`src/rtl/pipe_stage_stall_ctrl.sv`:
```
`default_nettype none
// ============================================================================
// Module      : pipe_stage_stall_ctrl
// Description : Stall/valid controller for one pipeline-register boundary.
//               Merges stall sources into load/valid controls, with flush,
//               saturating perf counters and a freeze watchdog.
// Revision    : 1.0 - initial release
// ============================================================================
module pipe_stage_stall_ctrl #(
    parameter int                   NUM_SRC     = 8,
    parameter logic [NUM_SRC-1:0]   FREEZE_MASK = 8'hF0,
    parameter int                   CNT_W       = 16,
    parameter int                   WDOG_LIMIT  = 64,
    localparam int                  SRC_W       = $clog2(NUM_SRC)
) (
    input  logic               clk,
    input  logic               rst_n,
    input  logic [NUM_SRC-1:0] src_stall,
    input  logic               valid_in,
    input  logic               flush,
    input  logic               perf_clr,
    input  logic               wdog_clr,
    output logic               load_out,
    output logic               valid_next,
    output logic               valid_q,
    output logic [SRC_W-1:0]   stall_src,
    output logic               stall_any,
    output logic [CNT_W-1:0]   stall_cycles,
    output logic [CNT_W-1:0]   bubble_cycles,
    output logic               wdog_err
);

    localparam logic [CNT_W-1:0] c_cnt_max = {CNT_W{1'b1}};

    logic w_frz;
    logic w_bub;
    logic w_stall_inc;
    logic w_bub_inc;

    assign w_frz       = |(src_stall & FREEZE_MASK);
    assign w_bub       = |(src_stall & ~FREEZE_MASK);
    assign w_stall_inc = w_frz & ~flush;
    assign w_bub_inc   = w_bub & ~w_frz & ~flush;

    assign load_out   = flush | ~w_frz;
    assign valid_next = valid_in & ~flush & ~w_frz & ~w_bub;
    assign stall_any  = |src_stall;

    // Scan from the top so the lowest-numbered active source ends up winning.
    always_comb begin
        stall_src = '0;
        for (int i = NUM_SRC - 1; i >= 0; i--) begin
            if (src_stall[i]) begin
                stall_src = SRC_W'(i);
            end
        end
    end

    always_ff @(posedge clk or negedge rst_n) begin
        if (!rst_n) begin
            valid_q <= 1'b0;
        end else if (load_out) begin
            valid_q <= valid_next;
        end
    end

    always_ff @(posedge clk or negedge rst_n) begin
        if (!rst_n) begin
            stall_cycles  <= '0;
            bubble_cycles <= '0;
        end else if (perf_clr) begin
            stall_cycles  <= '0;
            bubble_cycles <= '0;
        end else begin
            if (w_stall_inc && (stall_cycles != c_cnt_max)) begin
                stall_cycles <= stall_cycles + 1'b1;
            end
            if (w_bub_inc && (bubble_cycles != c_cnt_max)) begin
                bubble_cycles <= bubble_cycles + 1'b1;
            end
        end
    end

    generate
        if (WDOG_LIMIT > 0) begin : g_wdog
            localparam int              WD_W       = $clog2(WDOG_LIMIT + 1);
            localparam logic [WD_W-1:0] c_wd_limit = WD_W'(WDOG_LIMIT);
            localparam logic [WD_W-1:0] c_wd_pre   = WD_W'(WDOG_LIMIT - 1);

            logic [WD_W-1:0] r_run;
            logic            r_err;
            logic            w_set;

            assign w_set = w_stall_inc && (r_run == c_wd_pre);

            // A set in the same cycle as a clear takes precedence, including the run count.
            always_ff @(posedge clk or negedge rst_n) begin
                if (!rst_n) begin
                    r_run <= '0;
                    r_err <= 1'b0;
                end else begin
                    if (wdog_clr && !w_set) begin
                        r_run <= '0;
                    end else if (w_stall_inc) begin
                        if (r_run != c_wd_limit) begin
                            r_run <= r_run + 1'b1;
                        end
                    end else begin
                        r_run <= '0;
                    end

                    if (w_set) begin
                        r_err <= 1'b1;
                    end else if (wdog_clr) begin
                        r_err <= 1'b0;
                    end
                end
            end

            assign wdog_err = r_err;
        end else begin : g_no_wdog
            assign wdog_err = 1'b0;
        end
    endgenerate

endmodule
`default_nettype wire

```
`config.mk`:
```
export PLATFORM = asap7
export DESIGN_NAME = pipe_stage_stall_ctrl
export DESIGN_NICKNAME = d
export VERILOG_FILES = /design/src/rtl/pipe_stage_stall_ctrl.sv
export SDC_FILE = /design/constraint.sdc
export NUM_CORES = 1
export LEC_CHECK = 0
export BUFFER_PORTS_ARGS = -buffer_cell BUFx4_ASAP7_75t_R
export CAP_MARGIN = 20
export CELL_PAD_IN_SITES_DETAIL_PLACEMENT = 1
export CELL_PAD_IN_SITES_GLOBAL_PLACEMENT = 1
export CORE_MARGIN = 1.5
export CORE_UTILIZATION = 40
export CORNER = BC
export DETAILED_ROUTE_END_ITERATION = 6
export PLACE_DENSITY_LB_ADDON = 0.1
export SETUP_SLACK_MARGIN = 50.0
export SKIP_CTS_REPAIR_TIMING = 1
export SLEW_MARGIN = 20
export SYNTH_ARGS = -nofsm -noshare
export SYNTH_HDL_FRONTEND = slang
export SYNTH_SLANG_ARGS = --single-unit
```
`constraint.sdc`:
```
# times in ps, capacitances in fF
create_clock -name clk -period 215 [get_ports clk]
set_input_delay 21.5 -clock clk [delete_from_list [all_inputs] [get_ports clk]]
set_output_delay 21.5 -clock clk [all_outputs]
set_load 2 [all_outputs]
```
# Word-level counts from Yosys, hierarchy flattened
# Index checks and enable logic that the tools add are counted.
# totals
register_bits	41
out_inout_bits	40
elab_cells	51
# op_classes
n_addsub	3
eq_ne	5
muxes	17
bitwise_logic	10
n_reduce_logical	11
# op_table
operator	count
$mux W16	4
$add A16 B1 Y16 const B	2
$ne A16 B16 Y1 const B	2
$mux W3	8
$mux W7	3
$reduce_or A4 Y1	2
$reduce_or A8 Y1	1
$add A7 B1 Y7 const B	1
$eq A7 B6 Y1 const B	1
$ne A7 B7 Y1 const B	1
$and A1 B1 Y1	6
$reduce_bool A2 Y1	3
$logic_and A1 B1 Y1	4
$ne A3 B1 Y1 const B	1
$not A1 Y1	3
$mux W1	2
$logic_not A1 Y1	1
$or A1 B1 Y1	1

# Depth between registers and ports, before layout
# Gate-level depths: netlist of the first run.
# depth
word_depth	8
ltp_mapped	7
ltp_nobuf	6

# Least setup slack after synthesis of the first run
# No wires, ideal clock.
# synth_timing
path_kind	register to register
from	register bubble_cycles[0]
to	register bubble_cycles[15]
t_arrival_ps	200.0
t_required_ps	199.5
setup_slack_ps	-0.6
stages_incl_launch_ff	8
n_path_buf	2
period_less_slack_ps	215.6
cell_sequence	DFFASRHQNx1 -> BUFx6f -> OR4x1 -> OR4x2 -> OR3x1 -> BUFx6f -> OR3x2 -> OAI22x1
# synth_via
elab_chain_cells	3
elab_cells_between_ends	6
classes_between	add/sub (1); eq/ne (1); mux (2); reduce/logical (2)
# synth_rtl
element	line	text
start: declaration	29	output logic [CNT_W-1:0] bubble_cycles,
start signal: assignment	79	bubble_cycles <= bubble_cycles + 1'b1;
$add A16 B1 Y16 or $ne A16 B16 Y1 (tied branches)	79, 78	
$mux W16 or $logic_and A1 B1 Y1 (tied branches)	78	if (w_bub_inc && (bubble_cycles != c_cnt_max)) begin
$mux W16 or $reduce_bool A2 Y1 (tied branches)	n/a	
# Several ways; a longest one is shown, not always the timed one. The select of a mux whose other input is x is not followed.
# A chain may end at the register's enable or synchronous reset.

# Final worst setup path of the first run
# layout_timing
from	register stall_cycles[13]
to	register stall_cycles[3]
# layout_via
elab_chain_cells	3
# layout_rtl
element	line	text
start: declaration	28	output logic [CNT_W-1:0] stall_cycles,
start signal: assignment	76	stall_cycles <= stall_cycles + 1'b1;
$ne A16 B16 Y1	75	if (w_stall_inc && (stall_cycles != c_cnt_max)) begin
$logic_and A1 B1 Y1	75	
$reduce_bool A2 Y1 (no source line)	n/a	
# No other way between the ends.

==> results of run 1 <==
==> state kept, by name, indices dropped and copies added, names as in the netlist <==
register       flops
bubble_cycles     16
stall_cycles      16
g_wdog.r_run       7
valid_q            1
wdog_err           1
==> cell families after synthesis <==
group                     Yosys count
AOI/OAI and AO/OA                  50
xor gates and xnor gates            8
buffers and inverters              55
DFF                                41
other                               1
and+or+nand+nor                    91
==> Yosys cell counts <==
master / count
AOI21x1: 8
AND5x1: 2
OA211x2: 10
OR3x2: 1
NOR2x1: 11
AO21x1: 9
XOR2x2: 1
OR3x1: 12
OR2x2: 7
OR4x2: 1
AND3x1: 13
XNOR2x2: 7
NOR3x1: 4
OR4x1: 9
AND2x2: 10
NAND2x1: 8
AO21x2: 1
AND4x1: 3
AOI211x1: 2
OA21x2: 5
BUFx2: 5
OAI22x1: 2
INVx1: 48
OAI21x1: 13
OR5x1: 7
OR3x4: 1
DFFASRHQNx1: 41
NAND3x1: 1
AND3x2: 1
TIEHIx1: 1
BUFx6f: 2
==> final cells by class <==
type                            instances  area share [%]
Tap cell                               66            3.95
Timing Repair Buffer                  102            20.3
Clock inverter                          1           0.150
Clock buffer                            7            1.26
Tie cell                               41            3.68
Inverter                               48            4.46
Sequential cell                        41            31.9
Multi-Input combinational cell        149            34.3
==> per-stage QoR <==
step	hold WS [ps]	setup TNS (ps)
detailed placement	34.5	0
CTS	-12.0	-2.97
finish	0.533	0
global route	0.206	-0.505
global placement	34.2	0
floorplan	4.60	0
==> power groups by stage <==
| stage | combinational (mW) | clock, mW | sequential (mW) |
|---|---|---|---|
| after detailed placement | 0.0607 | 0 | 0.166 |
| after global routing | 0.0725 | 0.169 | 0.161 |
| after floorplan | 0.0335 | 0 | 0.166 |
| after CTS | 0.0608 | 0.162 | 0.161 |
| final | 0.0686 | 0.158 | 0.160 |
| after global placement | 0.0603 | 0 | 0.166 |
==> critical path, cell delays in order, from the launching register on <==
cell         delay [ps]
DFFASRHQNx1          56
OR5x1                38
OR4x2                39
BUFx6f               18
AND5x2               16
XNOR2x2              20
AND2x2               14
==> path summary, 6_finish.rpt <==
kind | start | endpoint | slack (ps)
hold reg to reg | wdog_err$_DFFE_PN0P_ | wdog_err$_DFFE_PN0P_ | 40
max in group asynchronous | rst_n | stall_cycles[3]$_DFFE_PN0P_ | 188
min in group clk | perf_clr | stall_cycles[15]$_DFFE_PN0P_ | 7
setup / recovery | stall_cycles[13]$_DFFE_PN0P_ | stall_cycles[3]$_DFFE_PN0P_ | 3
hold / removal | rst_n | bubble_cycles[10]$_DFFE_PN0P_ | 0.5
setup reg to reg | stall_cycles[13]$_DFFE_PN0P_ | stall_cycles[3]$_DFFE_PN0P_ | 3
==> metal layers <==
| metal | track usage [%] | up-vias |
|---|---|---|
| M7 | 0 | - |
| M6 | 0 | 0 |
| M5 | 1.34 | 0 |
| M4 | 2.61 | 27 |
| M3 | 12.6 | 104 |
| M2 | 14.0 | 1512 |
| M1 | - | 1073 |
==> impl_metrics.toml, run 1 <==
[timing]
worst_slew_pin_slew_ps = 88.4
skew_ps = 4.79
fin_ws_ps = 3.06
fin_crit_sh_pct = 98.6
relSlewSlack_pct = 72.4
finalCriticalPeriod_ps = 212
max_freq_mhz = 4720
final_hold_viol_count = 0
setup_viol = 0
rsz0062_at_grt = "true"
slew_violations = 0

[layout]
final_core_util_pct = 59.6
stdcell_count = 455
multiInputGateArea_um2 = 16.7
drive_above_1_share_pct = 42.9
n_antenna_cell = 0
final_common_cell = "BUFx4"
layout.nets = 402
fillerInstances = 606
most-common-layout-cells = "52 x BUFx4, 44 x INVx1, 41 x DFFASRHQNx1, 41 x TIEHIx1, 41 x BUFx3"
ff_latch_area_um2 = 15.5
final_area_um2 = 48.7
area_delta_synth_final_pct = 42.7

[cts]
cts_root_buffer = "BUFx2"
worstSkewPairLatency_ps = 40
cts_max_path_buffers = 2
cts_buffers = 5
clk_pin_slew_ps = 29
cts_sinks = 41
cts_tree = "done"
h-tree-depth = 2

[synth]
synth_top_area_share_pct = 45.5
yosys_warnings = 1
synth_comb_area_leader = "simple AND/OR/NAND/NOR gates"
synth_largest_area_cell = "DFFASRHQNx1"
synth_xor_area_share_pct = 3.76
synthCells = 246
synth_cell_types = 31
synthAdderAreaFrac_pct = 0
syn-cell-area_um2 = 34.1
synthTopCellsByArea = "DFFASRHQNx1 46%, INVx1 6.1%, OAI21x1 4.4%"
synth-compound-area-share_pct = 16.6
yosysSeqAreaShare_pct = 45.5
synth_area_per_cell_um2 = 0.139
ys_ff_latch = 41
synthSimpleGateAreaFrac_pct = 26.0

[place]
place_area_um2 = 45.4
io_buffers = 53
dpl_worst_slack_ps = 1.98
gp_congestion = 0.518
placedCellCount = 423
hpwl_um = 596

[power]
p_switching_uw = 139
seqPwrFrac_pct = 41.5
p_sw_share_pct = 35.8
power.density_mw_per_mm2 = 7940
ir_drop_v = 0.00279
p_leak_nw = 29.0
p_clk_share_pct = 40.8
design_power_total_uw = 387
p_comb_share_pct = 17.7
internal-power_uw = 248

[detailed_routing]
drt-initial-drc-count = 45
wirelength_um = 779
top_layer_used = "M5"
final_antenna_net_count = 0
first_pass_iters = 3
num_vias = 2716
routed-wl-m3_um = 387
wl_m4_um = 70
viasPerCell = 5.97
post-route-drc-count = 0
wl_per_cell_um = 1.71
m2Wirelength_um = 304

[worst_setup_path]
r2r_cells = 6
worst_setup_path_end_kind = "register"
cp.required_ps = 245
crit_arrival_ps = 242
crit_type = "register to register"
critical_path_peak_fanout = 5
startpoint_type = "register"

[worst_hold_path]
hold_path.class = "primary input to asynchronous set/reset pin"

[grt]
overflow = 0
grt_pass1_wl_um = 1240
grt.total_usage_pct = 6.27
grt_pass1_vias = 2540
grt_max_degree = 42

[die]
rows = 33
dieHeight_um = 12.2
ios = 54
die_area_um2 = 150
die_x_um = 12.2
start_util_pct = 41.7
core_um2 = 81.8

[run]
cap_violations = 0

[status]
status = "complete, no violations"
Note: power is estimated with default switching activity, not from simulation.
==> inputs of run 2 (changes only) <==
Settings changed: BUFFER_PORTS_ARGS -buffer_cell BUFx4_ASAP7_75t_R to -buffer_cell BUFx2_ASAP7_75t_R, MAX_ROUTING_LAYER set to M5, SKIP_LAST_GASP set to 1.
==> run 2 against run 1 <==
  * The run now ends with hold timing unresolved
  * First-iteration DRC count decreased by 40%
  * Final area shrank 3.9%
  * Sequential power about the same
  * Fmax increased by 3.0%
  * Final cell count is 0.44% lower
  * Core utilization is 2.4 points lower
  * Worst setup slack improved by 6.1 ps
  * Largest power group unchanged
  * Highest routed layer unchanged
==> impl_metrics.toml, run 2 (synthesis gave the netlist of run 1 again) <==
[timing]
fin_crit_sh_pct = 95.7
rsz0062_at_grt = "true"
max_freq_mhz = 4860
skew_ps = 4.18
hold-worst-slack_ps = -2.50
fin_ws_ps = 9.19
worst_slew_pin_slew_ps = 145
slew_violations = 0
final_hold_viol_count = 2
relSlewSlack_pct = 54.6
tns_ps = 0
finalCriticalPeriod_ps = 206
setup_viol = 0

[worst_setup_path]
startpoint_type = "register"
critical_path.max_stage_delay_ps = 46
worst_setup_path_end_kind = "register"
cp_slowest_cell = "DFFASRHQNx1"
path_common_cell = "OR4x2"
crit_arrival_ps = 233
critical_path_peak_fanout = 6
r2r_cells = 6
crit_chain = "OR4x2 -> OR4x2 -> BUFx6f -> NAND3x2 -> OR3x1 -> OA211x2"
crit_type = "register to register"
critical-path-top-delay-family = "simple AND/OR/NAND/NOR gates"
cp.depth = 6
r2r-start = "stall_cycles[7]$_DFFE_PN0P_"
rr_endpoint = "stall_cycles[11]$_DFFE_PN0P_"
cp-startpoint = "stall_cycles[7]$_DFFE_PN0P_"
cp.buffers_inverters = 1
regToRegSetupSlack_ps = 9
cp.required_ps = 242
endpoint = "stall_cycles[11]$_DFFE_PN0P_"

[detailed_routing]
num_vias = 2729
m2Wirelength_um = 316
wl_per_cell_um = 1.71
final_antenna_net_count = 0
wl_m4_um = 64
viasPerCell = 6.02
wirelength_um = 776
drt-initial-drc-count = 27
post-route-drc-count = 0
first_pass_iters = 3
routed-wl-m3_um = 362

[status]
violations = "hold timing"
status = "finished with violations"

[layout]
area_delta_synth_final_pct = 37.1
drive_above_1_share_pct = 41.9
most-common-layout-cells = "60 x BUFx2, 46 x INVx1, 43 x BUFx3, 41 x DFFASRHQNx1, 41 x TIEHIx1"
final_core_util_pct = 57.2
largestRegisters = "bubble_cycles: 16 flops, stall_cycles: 16 flops, g_wdog.r_run: 7 flops"
final_common_cell = "BUFx2"
fillerInstances = 633
layout.nets = 401
n_antenna_cell = 0
stdcell_count = 453

[cts]
clk_pin_slew_ps = 28
cts_sinks = 41
h-tree-depth = 2
cts_max_path_buffers = 2
worstSkewPairLatency_ps = 40
cts_tree = "done"
cts_root_buffer = "BUFx2"
cts_buffers = 5

[place]
dpl_worst_slack_ps = 5.04
gp_congestion = 0.568
placedCellCount = 428
hpwl_um = 596
io_buffers = 53

[die]
dieHeight_um = 12.2
die_x_um = 12.2
start_util_pct = 41.7
ios = 54
rows = 33
core_um2 = 81.8
die_area_um2 = 150

[grt]
grt_max_degree = 42
grt_pass1_wl_um = 1240
grt_pass1_vias = 2621
overflow = 0
grt.total_usage_pct = 8.19

[worst_hold_path]
hold_path.class = "primary input to asynchronous set/reset pin"

[power]
p_leak_nw = 26.8
ir_drop_v = 0.00267
power.density_mw_per_mm2 = 7990

[run]
cap_violations = 0
run 2: changes by cell type in the layout (fill, tap and decap cells not counted), sizes merged:
| cell | before | now |
|---|---|---|
| BUF | 109 | 108 |
| INV | 49 | 48 |
run 2: per-layer routing:
layer / global-route usage (%) / up-vias / part of all wire (%)
M7: - / - / 0
M6: - / 0 / 0
M5: 2.33 / 0 / 4.1
M4: 2.26 / 27 / 8.2
M3: 12.1 / 117 / 47
M2: 14.1 / 1515 / 41
M1: - / 1070 / -
run 2: worst min path at each step:
stage	start	to	slack [ps]
floorplan	rst_n	bubble_cycles[0]$_DFFE_PN0P_	5
global placement	wdog_clr	wdog_err$_DFFE_PN0P_	31
detailed placement	wdog_clr	wdog_err$_DFFE_PN0P_	31
CTS	wdog_clr	wdog_err$_DFFE_PN0P_	-14
global route	valid_in	valid_q$_DFFE_PN0P_	3
finish	rst_n	bubble_cycles[8]$_DFFE_PN0P_	-3
run 2: power breakdown:
part | switching [mW] | internal [mW]
Sequential | 0.00155 | 0.159
Clock | 0.0912 | 0.0584
Combinational | 0.0403 | 0.0238
Total | 0.133 | 0.241
run 2: cell type report:
type	instances	area (um^2)	share of cell area, %
clock buffer	7	0.612	1.31
inverter	48	2.16	4.61
multi-input combinational	149	16.5	35.3
sequential	41	15.5	33.2
tap	66	1.92	4.11
tie	41	1.79	3.83
timing repair buffer	101	8.28	17.7
run 2: per-stage QoR:
step                      power, mW  instance area, um^2
after floorplan               0.200                 36.5
after global placement        0.222                 44.3
after detailed placement      0.223                 44.3
after CTS                     0.369                 44.9
after global routing          0.389                 46.8
final                         0.374                 46.8
